$ cat src/rtl/mem_pipe_reg.sv
// MEM-stage pipeline register between EXE and WB.
// Latches EXE results behind a valid/allowin handshake and issues one data-memory
// request per instruction. Loads stay in MEM for DMEM_LAT cycles. A flush committed
// in WB kills the held instruction. The block also exports forwarding and
// load-use hazard status to ID.
module mem_pipe_reg #(
    parameter int DMEM_LAT = 1
) (
    input  logic        clk,
    input  logic        rst,
    input  logic        exe_to_mem_valid,
    input  logic        wb_allowin,
    input  logic        flush,
    input  logic [31:0] pc_in,
    input  logic [31:0] alu_res_in,
    input  logic [31:0] rt_in,
    input  logic [4:0]  rdc_in,
    input  logic [4:0]  cp0_rdc_in,
    input  logic [4:0]  ex_code_in,
    input  logic [1:0]  rd_mux_sel_in,
    input  logic        dmem_we_in,
    input  logic        rf_we_in,
    input  logic        lw_instr_in,
    input  logic        mfc0_instr_in,
    input  logic        ex_in,
    input  logic        cp0_we_in,
    input  logic        eret_flush_in,
    input  logic        branch_delay_in,
    output logic        mem_allowin,
    output logic        mem_to_wb_valid,
    output logic [31:0] pc,
    output logic [31:0] alu_res,
    output logic [31:0] rt,
    output logic [4:0]  rdc,
    output logic [4:0]  cp0_rdc,
    output logic [4:0]  ex_code,
    output logic [1:0]  rd_mux_sel,
    output logic        rf_we,
    output logic        lw_instr,
    output logic        mfc0_instr,
    output logic        ex,
    output logic        cp0_we,
    output logic        eret_flush,
    output logic        branch_delay,
    output logic        dmem_req,
    output logic        dmem_wr,
    output logic        mem_bypass_valid,
    output logic        mem_load_block
);

    // The counter only needs to reach DMEM_LAT-1. Keep at least one bit so the
    // design stays legal when DMEM_LAT is 1.
    localparam int CNT_W = (DMEM_LAT > 1) ? $clog2(DMEM_LAT) : 1;
    localparam logic [CNT_W-1:0] CNT_LAST = CNT_W'(DMEM_LAT - 1);
    localparam logic [CNT_W-1:0] CNT_ONE  = CNT_W'(1);
    localparam logic [CNT_W-1:0] CNT_ZERO = CNT_W'(0);

    logic             mem_valid_r;
    logic [CNT_W-1:0] wait_cnt_r;
    logic             req_done_r;
    logic             dmem_we_r;
    logic             ready_go_s;

    // Handshake, memory strobe and hazard status, derived from the held instruction.
    always_comb begin
        ready_go_s       = 1'b1;
        mem_allowin      = 1'b0;
        mem_to_wb_valid  = 1'b0;
        dmem_req         = 1'b0;
        dmem_wr          = 1'b0;
        mem_bypass_valid = 1'b0;
        mem_load_block   = 1'b0;
        if (lw_instr) begin
            ready_go_s = (wait_cnt_r == CNT_LAST);
        end else begin
            ready_go_s = 1'b1;
        end
        mem_allowin     = !mem_valid_r || (ready_go_s && wb_allowin);
        mem_to_wb_valid = mem_valid_r && ready_go_s && !flush;
        // An instruction that is already excepting, or that is being flushed,
        // must not reach memory. req_done_r prevents a stalled access from
        // being issued a second time.
        dmem_req = mem_valid_r && !req_done_r && !ex && !eret_flush && !flush &&
                   (lw_instr || dmem_we_r);
        dmem_wr  = dmem_req && dmem_we_r;
        // A load or mfc0 result is not available until WB, so it cannot be forwarded.
        mem_bypass_valid = mem_valid_r && rf_we && (rdc != 5'd0) && !lw_instr && !mfc0_instr;
        mem_load_block   = mem_valid_r && rf_we && (lw_instr || mfc0_instr);
    end

    // Stage state: valid flag, load wait counter, request-issued flag and latched fields.
    always_ff @(posedge clk) begin
        if (rst) begin
            mem_valid_r  <= 1'b0;
            wait_cnt_r   <= CNT_ZERO;
            req_done_r   <= 1'b0;
            dmem_we_r    <= 1'b0;
            pc           <= 32'h0000_0000;
            alu_res      <= 32'h0000_0000;
            rt           <= 32'h0000_0000;
            rdc          <= 5'd0;
            cp0_rdc      <= 5'd0;
            ex_code      <= 5'd0;
            rd_mux_sel   <= 2'd0;
            rf_we        <= 1'b0;
            lw_instr     <= 1'b0;
            mfc0_instr   <= 1'b0;
            ex           <= 1'b0;
            cp0_we       <= 1'b0;
            eret_flush   <= 1'b0;
            branch_delay <= 1'b0;
        end else if (flush) begin
            // Flush takes priority over an incoming instruction. EXE is killed
            // by the same signal, so dropping the incoming instruction is correct.
            mem_valid_r <= 1'b0;
            wait_cnt_r  <= CNT_ZERO;
            req_done_r  <= 1'b0;
        end else if (mem_allowin) begin
            mem_valid_r <= exe_to_mem_valid;
            if (exe_to_mem_valid) begin
                wait_cnt_r   <= CNT_ZERO;
                req_done_r   <= 1'b0;
                dmem_we_r    <= dmem_we_in;
                pc           <= pc_in;
                alu_res      <= alu_res_in;
                rt           <= rt_in;
                rdc          <= rdc_in;
                cp0_rdc      <= cp0_rdc_in;
                ex_code      <= ex_code_in;
                rd_mux_sel   <= rd_mux_sel_in;
                rf_we        <= rf_we_in;
                lw_instr     <= lw_instr_in;
                mfc0_instr   <= mfc0_instr_in;
                ex           <= ex_in;
                cp0_we       <= cp0_we_in;
                eret_flush   <= eret_flush_in;
                branch_delay <= branch_delay_in;
            end else begin
                wait_cnt_r <= wait_cnt_r;
            end
        end else if (mem_valid_r) begin
            // Stalled in MEM: age the load and record that the access was issued.
            if (lw_instr && (wait_cnt_r != CNT_LAST)) begin
                wait_cnt_r <= wait_cnt_r + CNT_ONE;
            end else begin
                wait_cnt_r <= wait_cnt_r;
            end
            if (dmem_req) begin
                req_done_r <= 1'b1;
            end else begin
                req_done_r <= req_done_r;
            end
        end else begin
            mem_valid_r <= mem_valid_r;
        end
    end

endmodule
$ cat config.mk
export PLATFORM = asap7
export DESIGN_NAME = mem_pipe_reg
export DESIGN_NICKNAME = d
export VERILOG_FILES = /design/src/rtl/mem_pipe_reg.sv
export SDC_FILE = /design/constraint.sdc
export NUM_CORES = 1
export LEC_CHECK = 0
export BUFFER_PORTS_ARGS = -buffer_cell BUFx2_ASAP7_75t_R
export CORE_MARGIN = 1.5
export CORE_UTILIZATION = 35
export CORNER = BC
export CTS_BUF_LIST = BUFx8_ASAP7_75t_R BUFx16f_ASAP7_75t_R
export CTS_CLUSTER_SIZE = 16
export DETAILED_ROUTE_END_ITERATION = 10
export PLACE_DENSITY = 0.69
export SLEW_MARGIN = 5
export SYNTH_ARGS = -nofsm -noshare
export SYNTH_HDL_FRONTEND = slang
export SYNTH_SLANG_ARGS = --single-unit
$ cat constraint.sdc
# times in ps, capacitances in fF
create_clock -name clk -period 235 [get_ports clk]
set_input_delay 11.75 -clock clk [delete_from_list [all_inputs] [get_ports clk]]
set_output_delay 11.75 -clock clk [all_outputs]
set_load 2 [all_outputs]
**Yosys cells after proc, flatten, opt, wreduce, memory -nomap -nowiden**

Index checks and enable logic that the tools add are counted.

- Bitwise operators: 2
- Add/subtract/negate cells: 1
- Reductions and logical operators: 33
- Equal/unequal tests: 1
- Mux-type cells: 8

Operators by type and width:

| cell | count |
|---|---|
| 1-bit logical AND | 15 |
| 3-bit AND reduction | 3 |
| 1-bit two-way mux | 8 |
| 1-bit zero test | 7 |
| 2-bit nonzero test | 3 |
| 5-bit nonzero test | 1 |
| 1-bit logical OR | 3 |
| 2-bit != test (second input constant) | 1 |
| 1-bit NOT | 2 |
| 2-bit OR reduction | 1 |
| 1-bit adder (second input constant) | 1 |

- Word-level logic and storage cells: 63
- Flip-flop bits (word level): 124
- Input bits: 126
- Output and inout bits: 126

**Logic depth before layout (Yosys ltp)**

Gate-level depths: netlist of the first run.

- Depth in word-level cells: 9
- Depth in mapped cells: 7
- Mapped depth without buffers: 4

**Worst setup path after synthesis of the first run**

No wires, ideal clock.

- Path type: register to register
- Start point: reg lw_instr
- End point: reg alu_res[0]
- Setup time: 10.1 ps
- Period minus slack after synthesis: 185.9 ps
- Cell stages (with the launch flop): 8
- Path slack: 49.1 ps
- Required time: 224.9 ps
- Arrival: 175.8 ps
- Path buffers: 3
- Path through: DFFHQNx1 -> BUFx2 -> OA211x2 -> OAI21x1 -> BUFx4f -> BUFx4f -> NAND2x1 -> OA211x2

- Cells in the longest elaborated chain, start to end: 4

Ends and longest elaborated chain:

| element | line | text |
|---|---|---|
| from (decl) | 39 | `output logic lw_instr,` |
| from (signal assigned) | 132 | `lw_instr <= lw_instr_in;` |
| 1-bit two-way mux | 73 | `if (lw_instr) begin` |
| 1-bit logical AND | 78 | `mem_allowin = !mem_valid_r \|\| (ready_go_s && wb_allowin);` |
| 1-bit logical OR | 78 |  |
| 3-bit AND reduction (no line) | - |  |
| to (signal assigned) | 125 | `alu_res <= alu_res_in;` |
| to (decl) | 32 | `output logic [31:0] alu_res,` |

Every way passes these cells.
A chain may end at the register's enable or synchronous reset.

**Final worst setup path of the first run**

- Start point: reg mem_valid_r
- End point: reg alu_res[0]

- Cells in the longest elaborated chain, start to end: 3

Ends and longest elaborated chain:

| element | line | text |
|---|---|---|
| from (decl) | 58 | `logic mem_valid_r;` |
| from (signal assigned) | 119 | `mem_valid_r <= exe_to_mem_valid;` |
| from (signal assigned) | 154 | `mem_valid_r <= mem_valid_r;` |
| 1-bit zero test | 78 |  |
| 1-bit logical OR | 78 |  |
| 3-bit AND reduction (no line) | - |  |

Every way passes these cells.

==> results of run 1 <==
==> cells by family (layout without fill, tap and decap cells) <==
group           after synthesis  after routing  synth area share
buf+inv                     169            793             0.127
simple gates                136            136             0.166
compound gates              128            128             0.207
flops                       124            124             0.501
==> power breakdown <==
part	total, mW	switching (mW)	internal, mW
Clock	1.17	0.382	0.793
Combinational	0.539	0.217	0.321
Sequential	0.928	0.0478	0.880
Total	2.64	0.647	1.99
==> sequential cells by signal, summed over array words and instances (netlist names) <==
signal,flops
mem_valid_r,1
rd_mux_sel,2
cp0_rdc,5
req_done_r,1
pc,32
eret_flush,1
rdc,5
branch_delay,1
rf_we,1
rt,32
wait_cnt_r,1
ex_code,5
lw_instr,1
cp0_we,1
mfc0_instr,1
alu_res,32
ex,1
dmem_we_r,1
==> through the flow <==
| step | instances | cell area, um2 | util |
|---|---|---|---|
| finish | 1285 | 126 | 0.627 |
| detailed placement | 883 | 92.0 | 0.458 |
| global placement | 883 | 92.0 | 0.458 |
| global route | 1285 | 126 | 0.627 |
| CTS | 1100 | 113 | 0.560 |
| floorplan | 557 | 72.2 | - |
==> worst reg2reg max path, delay by kind of cell, from the launching register on <==
kind                   cells  stage delay [ps]
buffers and inverters      2               45
DFF                        1               53
and+or+nand+nor            2               76
AOI/OAI and AO/OA          2               42
==> cell usage in the layout (no fill, tap or decap), types with 6 or more instances in the layout <==
cell	count
BUFx16f	17
BUFx2	622
BUFx3	8
BUFx8	6
DFFHQNx1	124
INVx1	129
NAND2x1	121
OA211x2	121
==> synth_stat cells <==
master / count / area share
OA211x2: 121 / 0.20
BUFx4f: 2 / 0.0032
OAI22x1: 1 / 0.0020
AND5x1: 1 / 0.0016
NOR2x1: 3 / 0.0036
INVx1: 127 / 0.077
OR3x1: 1 / 0.0012
BUFx6f: 6 / 0.012
OAI21x1: 2 / 0.0032
DFFHQNx1: 124 / 0.50
AND3x1: 3 / 0.0036
BUFx2: 34 / 0.034
OR2x2: 3 / 0.0036
AND4x1: 2 / 0.0028
AO21x1: 1 / 0.0012
OA21x2: 2 / 0.0028
NAND2x1: 121 / 0.15
AOI211x1: 1 / 0.0024
AND2x2: 2 / 0.0024
==> per-layer routing <==
layer | routed length (um) | share of wire | vias to the layer above | track usage
M2 | 734 | 0.33 | 3688 | 0.159
M4 | 290 | 0.13 | 151 | 0.0489
M7 | 0 | 0 | - | 0
M1 | - | - | 2998 | -
M3 | 1060 | 0.48 | 555 | 0.146
M5 | 149 | 0.067 | 0 | 0.0389
M6 | 0 | 0 | 0 | 0
==> final cells by class <==
| cell class | instances | area, um2 | area share |
|---|---|---|---|
| repair buffers | 635 | 47.4 | 0.376 |
| inverters | 127 | 5.57 | 0.0442 |
| multi-input cells | 264 | 26.9 | 0.214 |
| clock buffers | 23 | 6.50 | 0.0516 |
| flip-flops and latches | 124 | 36.2 | 0.287 |
| well taps | 104 | 3.03 | 0.0241 |
| clock inverters | 8 | 0.467 | 0.00370 |
==> worst min-delay path by stage <==
| stage | end | cells after the start | slack (ps) | startpoint |
|---|---|---|---|---|
| 2_1_floorplan | mem_valid_r$_SDFFE_PP0P_ | 1 | 17 | exe_to_mem_valid |
| 3_3_place_gp | mem_valid_r$_SDFFE_PP0P_ | 2 | 31 | exe_to_mem_valid |
| 3_5_place_dp | mem_valid_r$_SDFFE_PP0P_ | 2 | 32 | exe_to_mem_valid |
| 4_1_cts | rt[19]$_SDFFE_PP0P_ | 2 | -27 | rt_in[19] |
| 5_1_grt | req_done_r$_SDFFE_PP0P_ | 5 | 2 | wb_allowin |
| 6_report | req_done_r$_SDFFE_PP0P_ | 5 | 3 | wb_allowin |
==> timing repair <==
item,4_1_cts,5_1_grt
hold buffers,186,185
hold endpoints to repair,124,63
gates resized for setup,0,0
==> results.txt, run 1 <==
----------------------------------------------------
[Timing]
  Number of endpoints with negative hold slack in the final report ... 0
  Fin crit period ... about 230 ps
  Relative slew margins ... 0.666
  Worst-case clock skew ... between 6 and 7 ps
  Worst-Margin Slew ... between 100 and 150 ps
  Pins Over Slew Limit ... 0
  Worst hold slack across all endpoints ... about 2.8 ps
  Setup repair after global routing missed its margin ... false
  Setup-violating endpoint count in the final report ... 0
  Accumulated negative setup slack ... 0 ps
  Worst-case setup margin in the final layout ... approximately 7.5 ps
  Post-route clock period utilization ... 0.968
  Fmax achieved ... roughly 4400 MHz

[Layout]
  Number of nets in the finished design ... 1,295
  Layout area overhead ... 74.5%
  Ratio of cells with drive above 1 in the final layout ... 0.671
  Antenna Diode Count ... 0
  Layout fillers ... between 900 and 1,000

[GRT]
  Global-route usage over all layers ... 0.0795
  Wire length of the first global-routing pass ... around 3 mm
  Total congestion overflow after global routing ... 0
  Vias in the first global route ... about 6,300
  Maximum number of pins on one net before global-route repair ... 81

[Routing]
  Number of antenna-violating nets in the routed design ... 0
  Router iterations before antenna repair ... 4
  Total DRC errors in the routed layout ... 0
  DRC violation total after the first TritonRoute iteration ... 113
  Detailed-route via count ... about 7,400
  Total wire length ... 2.24 mm
  Routed wirelength normalized by instance count ... between 1.5 and 2 um
  Via density per instance ... about 5.8

[Placement]
  RePlAce Congestion ... about 0.54
  DP HPWL ... about 1.3 mm
  Number of buffers added on ports ... about 250
  Setup slack after placement ... between 40 and 50 ps

[Clock network]
  Worst-case clock buffer depth ... 2
  Number of buffers created by CTS ... 17
  Maximum level of the CTS H-tree ... 4
  Clk slew on worst S/H paths ... around 9.5 ps
  Sinks on Clock Net ... around 120
  Root cell of the clock tree ... BUFx8
  Number of buffers added for setup after CTS ... 0
  TritonCTS clock tree ... done
  Later-pin clock latency in the skew report ... about 60 ps

[Floorplan]
  DIE WIDTH ... 17.4 um
  Site row count ... between 50 and 60
  Die area ... a little over 300 um2
  Die boundary height ... 17.4 um
  Initial cell density of the core ... 0.359
  Top-level port count ... approximately 250
  Core region area ... ~200 um2

[Yosys]
  Sequential area share after synthesis ... 0.501
  Syn Nets ... around 680
  Post-synthesis instance area ... just over 70 um2
  Synthesized area per cell ... between 0.1 and 0.15 um2
  Unique masters post-synth ... 19
  Number of cells produced by synthesis ... between 500 and 600
  Number of synthesized register bits ... 124
  Number of warning messages in the yosys log ... 1

[Setup path]
  Crit path capture type ... flop
  Reg2reg start ... mem_valid_r$_SDFFE_PP0P_
  Slowest stage cell, crit path ... DFFHQNx1
  Buf/Inv on CP ... 2
  Type of the setup path with the least slack ... reg -> reg
  End of the worst register-to-register path ... alu_res[0]$_SDFFE_PP0P_
  Arrival time reported for the critical path endpoint ... between 200 and 300 ps
  Data required time of the critical path ... roughly 280 ps
  CP startpoint ... mem_valid_r$_SDFFE_PP0P_
  Largest stage delay on the critical path ... ~53 ps
  Crit-path leading delay family ... flip-flops
  Stages on the worst setup path ... 6
  Critical path fanouts, max ... 80
  Reg2Reg Setup Slack ... about 7.5 ps
  Crit path capture ... alu_res[0]$_SDFFE_PP0P_
  R2r worst-path depth ... 6
  Critical path cell sequence ... AND2x2 > OAI21x1 > BUFx24 > NAND2x1 > OA211x2 > BUFx2
  Startpoint type of the worst setup path ... flop

[Pwr]
  P_leak ... slightly below 80 nW
  PnR Total Power ... 2.64 mW
  Ratio of total power to cell area ... around 21,000 nW/um2
  Maximum vdd ir drop ... approximately 7400 uV

[Flow run]
  Maxcap violations ... 0

[Outcome]
  Status ... completed

[Hold path]
  Worst Hold Class ... in -> reg

----------------------------------------------------
No activity file was read; power rests on OpenSTA's default activity.
==> inputs of run 2 (changes only) <==
--- a/config.mk
+++ b/config.mk
@@ -5,6 +5,7 @@
 export SDC_FILE = /design/constraint.sdc
 export NUM_CORES = 1
 export LEC_CHECK = 0
+export ABC_CLOCK_PERIOD_IN_PS = 235
 export BUFFER_PORTS_ARGS = -buffer_cell BUFx2_ASAP7_75t_R
 export CORE_MARGIN = 1.5
 export CORE_UTILIZATION = 35
@@ -12,7 +13,6 @@
 export CTS_BUF_LIST = BUFx8_ASAP7_75t_R BUFx16f_ASAP7_75t_R
 export CTS_CLUSTER_SIZE = 16
 export DETAILED_ROUTE_END_ITERATION = 10
-export PLACE_DENSITY = 0.69
 export SLEW_MARGIN = 5
 export SYNTH_ARGS = -nofsm -noshare
 export SYNTH_HDL_FRONTEND = slang
==> run 2 against run 1 <==
Compared with the run above:
- the run now ends with negative hold slack unresolved
- combinational power decreased by 2%
- clock skew decreased by 1.8 ps
- die area stayed put
- setup slack improved by 12 ps
- cell area increased by 0.34%
- total power rose by 5.2%
- critical endpoint is now rt[9]$_SDFFE_PP0P_
==> results.txt, run 2 (synthesis results as in run 1) <==
----------------------------------------------------
[Outcome]
  Status ... finished, violations left
  Violations in the final reports ... negative hold slack

[Flow run]
  Maxcap violations ... 0 (unchanged)

[Timing]
  Setup repair after global routing missed its margin ... false
  Worst-Margin Slew ... 105 ps (-2.22 ps)
  Post-route clock period utilization ... 0.917 (-0.0516)
  Fin crit period ... 215 ps (-12.1 ps)
  Accumulated negative setup slack ... 0 ps (unchanged)
  Pins Over Slew Limit ... 0 (unchanged)
  Setup-violating endpoint count in the final report ... 0 (unchanged)
  Fmax achieved ... 4640 MHz (+5.6%)
  Worst-case setup margin in the final layout ... 19.6 ps (+12.1 ps)
  Relative slew margins ... 0.673 (+0.00694)
  Worst-case clock skew ... 4.85 ps (-1.82 ps)
  Number of endpoints with negative hold slack in the final report ... 1 (+1)
  Worst hold slack across all endpoints ... -0.578 ps (-3.33 ps)

[Routing]
  Total wire length ... 2.20 mm (-1.7%)
  Number of antenna-violating nets in the routed design ... 0 (unchanged)
  Router iterations before antenna repair ... 4 (unchanged)
  Detailed-route via count ... 7,310 (-1.1%)
  DRC violation total after the first TritonRoute iteration ... 178 (+58%)
  Routed wirelength normalized by instance count ... 1.71 um (-1.6%)
  Total DRC errors in the routed layout ... 0 (unchanged)
  Via density per instance ... 5.69 (-1.0%)

[Setup path]
  Crit-path leading delay family ... buffers and inverters
  Arrival time reported for the critical path endpoint ... 266 ps (-9 ps)
  Type of the setup path with the least slack ... reg -> reg
  Data required time of the critical path ... 285 ps (+3 ps)
  Crit path capture type ... flop
  Buf/Inv on CP ... 3 (+1)
  Critical path cell sequence ... AND2x2 > OAI21x1 > BUFx3 > BUFx6f > NAND2x1 > OA211x2 > BUFx2
  Critical path fanouts, max ... 43 (-46%)
  Startpoint type of the worst setup path ... flop
  Largest stage delay on the critical path ... 52 ps (about the same)
  Slowest stage cell, crit path ... DFFHQNx1

[Layout]
  Layout area overhead ... 75.1%
  Most frequent cells in the layout ... 620 x BUFx2, 126 x INVx1, 124 x DFFHQNx1, 121 x NAND2x1, 121 x OA211x2
  Leading registers by flop count ... alu_res x32, pc x32, rt x32
  Final core utilization ... 0.629 (+0.00210)
  Antenna Diode Count ... 0 (unchanged)
  Most common library cell in the layout ignoring fill and taps ... BUFx2
  Number of nets in the finished design ... 1,293 (-0.15%)
  Ratio of cells with drive above 1 in the final layout ... 0.673 (+0.00226)

[Clock network]
  Root cell of the clock tree ... BUFx8
  Worst-case clock buffer depth ... 2 (unchanged)
  Maximum level of the CTS H-tree ... 4 (unchanged)
  Number of buffers added for setup after CTS ... 0 (unchanged)
  TritonCTS clock tree ... done
  Number of buffers created by CTS ... 17 (unchanged)
  Sinks on Clock Net ... 124 (unchanged)
  Clk slew on worst S/H paths ... 9 ps (about the same)
  Later-pin clock latency in the skew report ... 59 ps (about the same)

[Floorplan]
  DIE WIDTH ... 17.4 um (unchanged)
  Die area ... 302 um2 (unchanged)
  Site row count ... 52 (unchanged)
  Top-level port count ... 252 (unchanged)
  Core region area ... 201 um2 (unchanged)
  Die boundary height ... 17.4 um (unchanged)
  Initial cell density of the core ... 0.359 (unchanged)

[Hold path]
  Worst Hold Class ... in -> reg

[Placement]
  Setup slack after placement ... 42.6 ps (+0.586 ps)
  DP HPWL ... 1.42 mm (+7.1%)
  RePlAce Congestion ... 0.557 (+2.8%)
  Number of buffers added on ports ... 251 (unchanged)

[GRT]
  Vias in the first global route ... 6,501 (+2.7%)
  Total congestion overflow after global routing ... 0 (unchanged)
  Global-route usage over all layers ... 0.0805 (+0.00101)
  Wire length of the first global-routing pass ... 3.17 mm (+2.6%)
  Maximum number of pins on one net before global-route repair ... 70 (-14%)

[Pwr]
  P_leak ... 78.3 nW (+0.37%)
  Maximum vdd ir drop ... 8390 uV (+14%)
  Ratio of total power to cell area ... 22,000 nW/um2 (+4.9%)

----------------------------------------------------
run 2: metal layers:
| layer | wire [um] | vias up | global-route usage |
|---|---|---|---|
| M3 | 1060 | 450 | 0.152 |
| M2 | 757 | 3711 | 0.157 |
| M4 | 241 | 154 | 0.0501 |
| M7 | 0 | - | 0 |
| M5 | 145 | 0 | 0.0377 |
| M1 | - | 2995 | - |
| M6 | 0 | 0 | 0 |
run 2: where the power goes:
group	total, mW	leakage (nW)	internal (mW)	switching, mW
Clock	1.32	7.81	0.895	0.426
Sequential	0.927	20.0	0.879	0.0481
Combinational	0.530	50.5	0.315	0.215
Total	2.78	78.3	2.09	0.689
run 2: tightest hold or removal path, delay by kind of cell:
family	cells	cell delay, ps
AND/OR/NAND/NOR	2	18
buffers and inverters	3	32
AO/OA/AOI/OAI	1	5
run 2: final cells by class:
type                            count  area, um2
Sequential cell                   124       36.2
Tap cell                          104       3.03
Multi-Input combinational cell    264       26.9
Fill cell                        1005       74.5
Clock buffer                       24       7.26
Inverter                          127       5.57
Timing Repair Buffer              633       46.8
Clock inverter                      8      0.685
run 2: final timing paths:
path                                 start                      end  slack [ps]  cells past startpoint
hold / removal                       flush  wait_cnt_r$_SDFFE_PP0P_        -0.6                      6
hold reg to reg    wait_cnt_r$_SDFFE_PP0P_  wait_cnt_r$_SDFFE_PP0P_          45                      2
setup / recovery  mem_valid_r$_SDFFE_PP0P_       rt[9]$_SDFFE_PP0P_          20                      7
setup reg to reg  mem_valid_r$_SDFFE_PP0P_       rt[9]$_SDFFE_PP0P_          20                      7
run 2: metrics by stage:
| step | hold WS, ps | cell area [um2] | instances | power (mW) |
|---|---|---|---|---|
| global route | -0.284 | 126 | 1284 | 2.84 |
| finish | -0.578 | 126 | 1284 | 2.78 |
| global placement | 31.4 | 91.6 | 883 | 1.31 |
| floorplan | 17.3 | 72.2 | 557 | 1.18 |
| detailed placement | 31.6 | 91.6 | 883 | 1.32 |
| CTS | -26.7 | 113 | 1101 | 2.71 |
run 2: timing repair:
action / 4_1_cts / 5_1_grt
gates resized for setup: 0 / 0
hold buffers: 186 / 183
hold endpoints to repair: 124 / 63
==> inputs of run 3 (changes only) <==
--- a/config.mk
+++ b/config.mk
@@ -13,7 +13,9 @@
 export CTS_BUF_LIST = BUFx8_ASAP7_75t_R BUFx16f_ASAP7_75t_R
 export CTS_CLUSTER_SIZE = 16
 export DETAILED_ROUTE_END_ITERATION = 10
+export REMOVE_ABC_BUFFERS = 1
 export SLEW_MARGIN = 5
 export SYNTH_ARGS = -nofsm -noshare
 export SYNTH_HDL_FRONTEND = slang
 export SYNTH_SLANG_ARGS = --single-unit
+export TNS_END_PERCENT = 10
==> run 3 against run 2 <==
Compared with the run above:
- the flow now finishes without violations
- maximum frequency up 4.6%
- cell area is 0.68% lower
- setup slack better by 9.5 ps
- combinational power hardly changed
==> results.txt, run 3 (synthesis results as in run 1) <==
----------------------------------------------------
[Outcome]
  Status ... completed

[Setup path]
  End of the worst register-to-register path ... alu_res[1]$_SDFFE_PP0P_
  R2r worst-path depth ... 7 (unchanged)
  Critical path fanouts, max ... 30 (-30%)
  Crit path capture type ... flop
  Reg2reg start ... wait_cnt_r$_SDFFE_PP0P_
  Data required time of the critical path ... 287 ps (+2 ps)
  Type of the setup path with the least slack ... reg -> reg
  Arrival time reported for the critical path endpoint ... 258 ps (-8 ps)
  Reg2Reg Setup Slack ... 29 ps (+10 ps)
  Startpoint type of the worst setup path ... flop

[Pwr]
  Ratio of total power to cell area ... 20,700 nW/um2 (-5.7%)
  P_leak ... 77.2 nW (-1.3%)
  Maximum vdd ir drop ... 6310 uV (-25%)
  PnR Total Power ... 2.60 mW (-6.3%)

[Floorplan]
  Initial cell density of the core ... 0.359 (unchanged)
  Die boundary height ... 17.4 um (unchanged)
  Die area ... 302 um2 (unchanged)
  Top-level port count ... 252 (unchanged)
  Site row count ... 52 (unchanged)
  DIE WIDTH ... 17.4 um (unchanged)
  Core region area ... 201 um2 (unchanged)

[Hold path]
  Worst Hold Class ... in -> reg
  Endpoint of the worst hold path ... req_done_r$_SDFFE_PP0P_
  Hold Path Cell Cnt ... 5 (-1)
  Hold path startpoint ... wb_allowin

[Placement]
  DP HPWL ... 1.41 mm (-1.0%)
  Number of buffers added on ports ... 251 (unchanged)
  RePlAce Congestion ... 0.559 (+0.36%)
  Post-placement cell area ... 91.7 um2 (+0.16%)

[Timing]
  Fin crit period ... 206 ps (-9.54 ps)
  Relative slew margins ... 0.665 (-0.00822)
  Setup-violating endpoint count in the final report ... 0 (unchanged)
  Setup repair after global routing missed its margin ... false
  Worst-case clock skew ... 3.89 ps (-0.956 ps)
  Post-route clock period utilization ... 0.876 (-0.0406)
  Worst-Margin Slew ... 107 ps (+2.63 ps)
  Pins Over Slew Limit ... 0 (unchanged)
  Fmax achieved ... 4860 MHz (+4.6%)
  Number of endpoints with negative hold slack in the final report ... 0 (-1)

[Layout]
  Most frequent cells in the layout ... 622 x BUFx2, 127 x INVx1, 124 x DFFHQNx1, 121 x NAND2x1, 121 x OA211x2
  Most common library cell in the layout ignoring fill and taps ... BUFx2
  Leading registers by flop count ... alu_res x32, pc x32, rt x32
  Area of all placed cells without fillers ... 126 um2 (-0.68%)
  Number of nets in the finished design ... 1,298 (+0.39%)
  Ratio of cells with drive above 1 in the final layout ... 0.673 (about the same)
  Layout area overhead ... 73.9%
  Antenna Diode Count ... 0 (unchanged)

[Clock network]
  Later-pin clock latency in the skew report ... 58 ps (about the same)
  Quantity of gates resized following cts ... 0 (unchanged)
  TritonCTS clock tree ... done
  Root cell of the clock tree ... BUFx8
  Maximum level of the CTS H-tree ... 4 (unchanged)
  Clk slew on worst S/H paths ... 9 ps (about the same)
  Number of buffers added for setup after CTS ... 0 (unchanged)
  Number of buffers created by CTS ... 17 (unchanged)
  Worst-case clock buffer depth ... 2 (unchanged)
  Sinks on Clock Net ... 124 (unchanged)

[Routing]
  Total DRC errors in the routed layout ... 0 (unchanged)
  Router iterations before antenna repair ... 4 (unchanged)
  Via density per instance ... 5.72 (+0.48%)
  Number of antenna-violating nets in the routed design ... 0 (unchanged)
  Detailed-route via count ... 7,374 (+0.88%)
  Total wire length ... 2.16 mm (-2.0%)
  Routed wirelength normalized by instance count ... 1.67 um (-2.3%)
  DRC violation total after the first TritonRoute iteration ... 84 (-53%)

[GRT]
  Wire length of the first global-routing pass ... 3.13 mm (-1.2%)
  Global-route usage over all layers ... 0.0798 (-0.000775)
  Maximum number of pins on one net before global-route repair ... 62 (-11%)
  Total congestion overflow after global routing ... 0 (unchanged)
  Vias in the first global route ... 6,450 (-0.78%)

[Flow run]
  Maxcap violations ... 0 (unchanged)

----------------------------------------------------
run 3: changes by cell type in the layout (fill, tap and decap cells not counted):
cell | before | now
BUFx3 | 5 | 10
BUFx16f | 21 | 17
INVx2 | 4 | 7
BUFx2 | 620 | 622
BUFx6f | 8 | 6
INVx3 | 1 | 3
INVx6 | 2 | 0
INVx1 | 126 | 127
run 3: timing repair:
action | 4_1_cts | 5_1_grt
endpoints found under the setup margin | 0 | 0
hold buffers | 186 | 185
hold endpoints to repair | 124 | 63
run 3: per-layer routing:
metal  track usage  vias up  wire length (um)
M1               -     3005                 -
M2           0.159     3745               736
M3           0.147      479              1030
M4          0.0489      145               263
M5          0.0403        0               132
M6               0        0                 0
M7               0        -                 0
run 3: worst max-delay path by stage:
stage,startpoint,endpoint,slack (ps),cells after the start
detailed placement,wait_cnt_r$_SDFFE_PP0P_,alu_res[14]$_SDFFE_PP0P_,49,6
CTS,wait_cnt_r$_SDFFE_PP0P_,alu_res[14]$_SDFFE_PP0P_,37,7
finish,wait_cnt_r$_SDFFE_PP0P_,alu_res[1]$_SDFFE_PP0P_,29,7
global placement,wait_cnt_r$_SDFFE_PP0P_,alu_res[14]$_SDFFE_PP0P_,52,6
floorplan,lw_instr$_SDFFE_PP0P_,alu_res[0]$_SDFFE_PP0P_,-448,3
global route,wait_cnt_r$_SDFFE_PP0P_,alu_res[25]$_SDFFE_PP0P_,26,7
run 3: through the flow:
stage	setup slack (ps)	TNS (ps)	hold slack, ps	std cells	utilization
after floorplan	-448	-54181	17.3	515	-
after global placement	51.8	0	31.4	886	0.457
after detailed placement	49.0	0	31.8	886	0.457
after CTS	37.4	0	-26.9	1104	0.558
after global routing	26.4	0	5.02	1289	0.625
final	29.1	0	5.13	1289	0.625
run 3: final cells by class:
cell class	instances	area (um2)
timing repair buffer	638	47.1
multi-input combinational	264	26.9
clock buffer	20	5.98
sequential	124	36.2
fill	926	75.3
inverter	127	5.57
tap	104	3.03
clock inverter	12	0.816
run 3: worst max-delay path, cell delays in order, from the launching register on:
cell	delay, ps
DFFHQNx1	39
OA211x2	27
OAI21x1	15
BUFx6f	25
BUFx6f	23
NAND2x1	9
OA211x2	27
BUFx2	14
run 3: power breakdown:
group          switching, mW  internal, mW
Combinational          0.215         0.316
Clock                  0.398         0.745
Sequential            0.0476         0.880
Total                  0.661          1.94
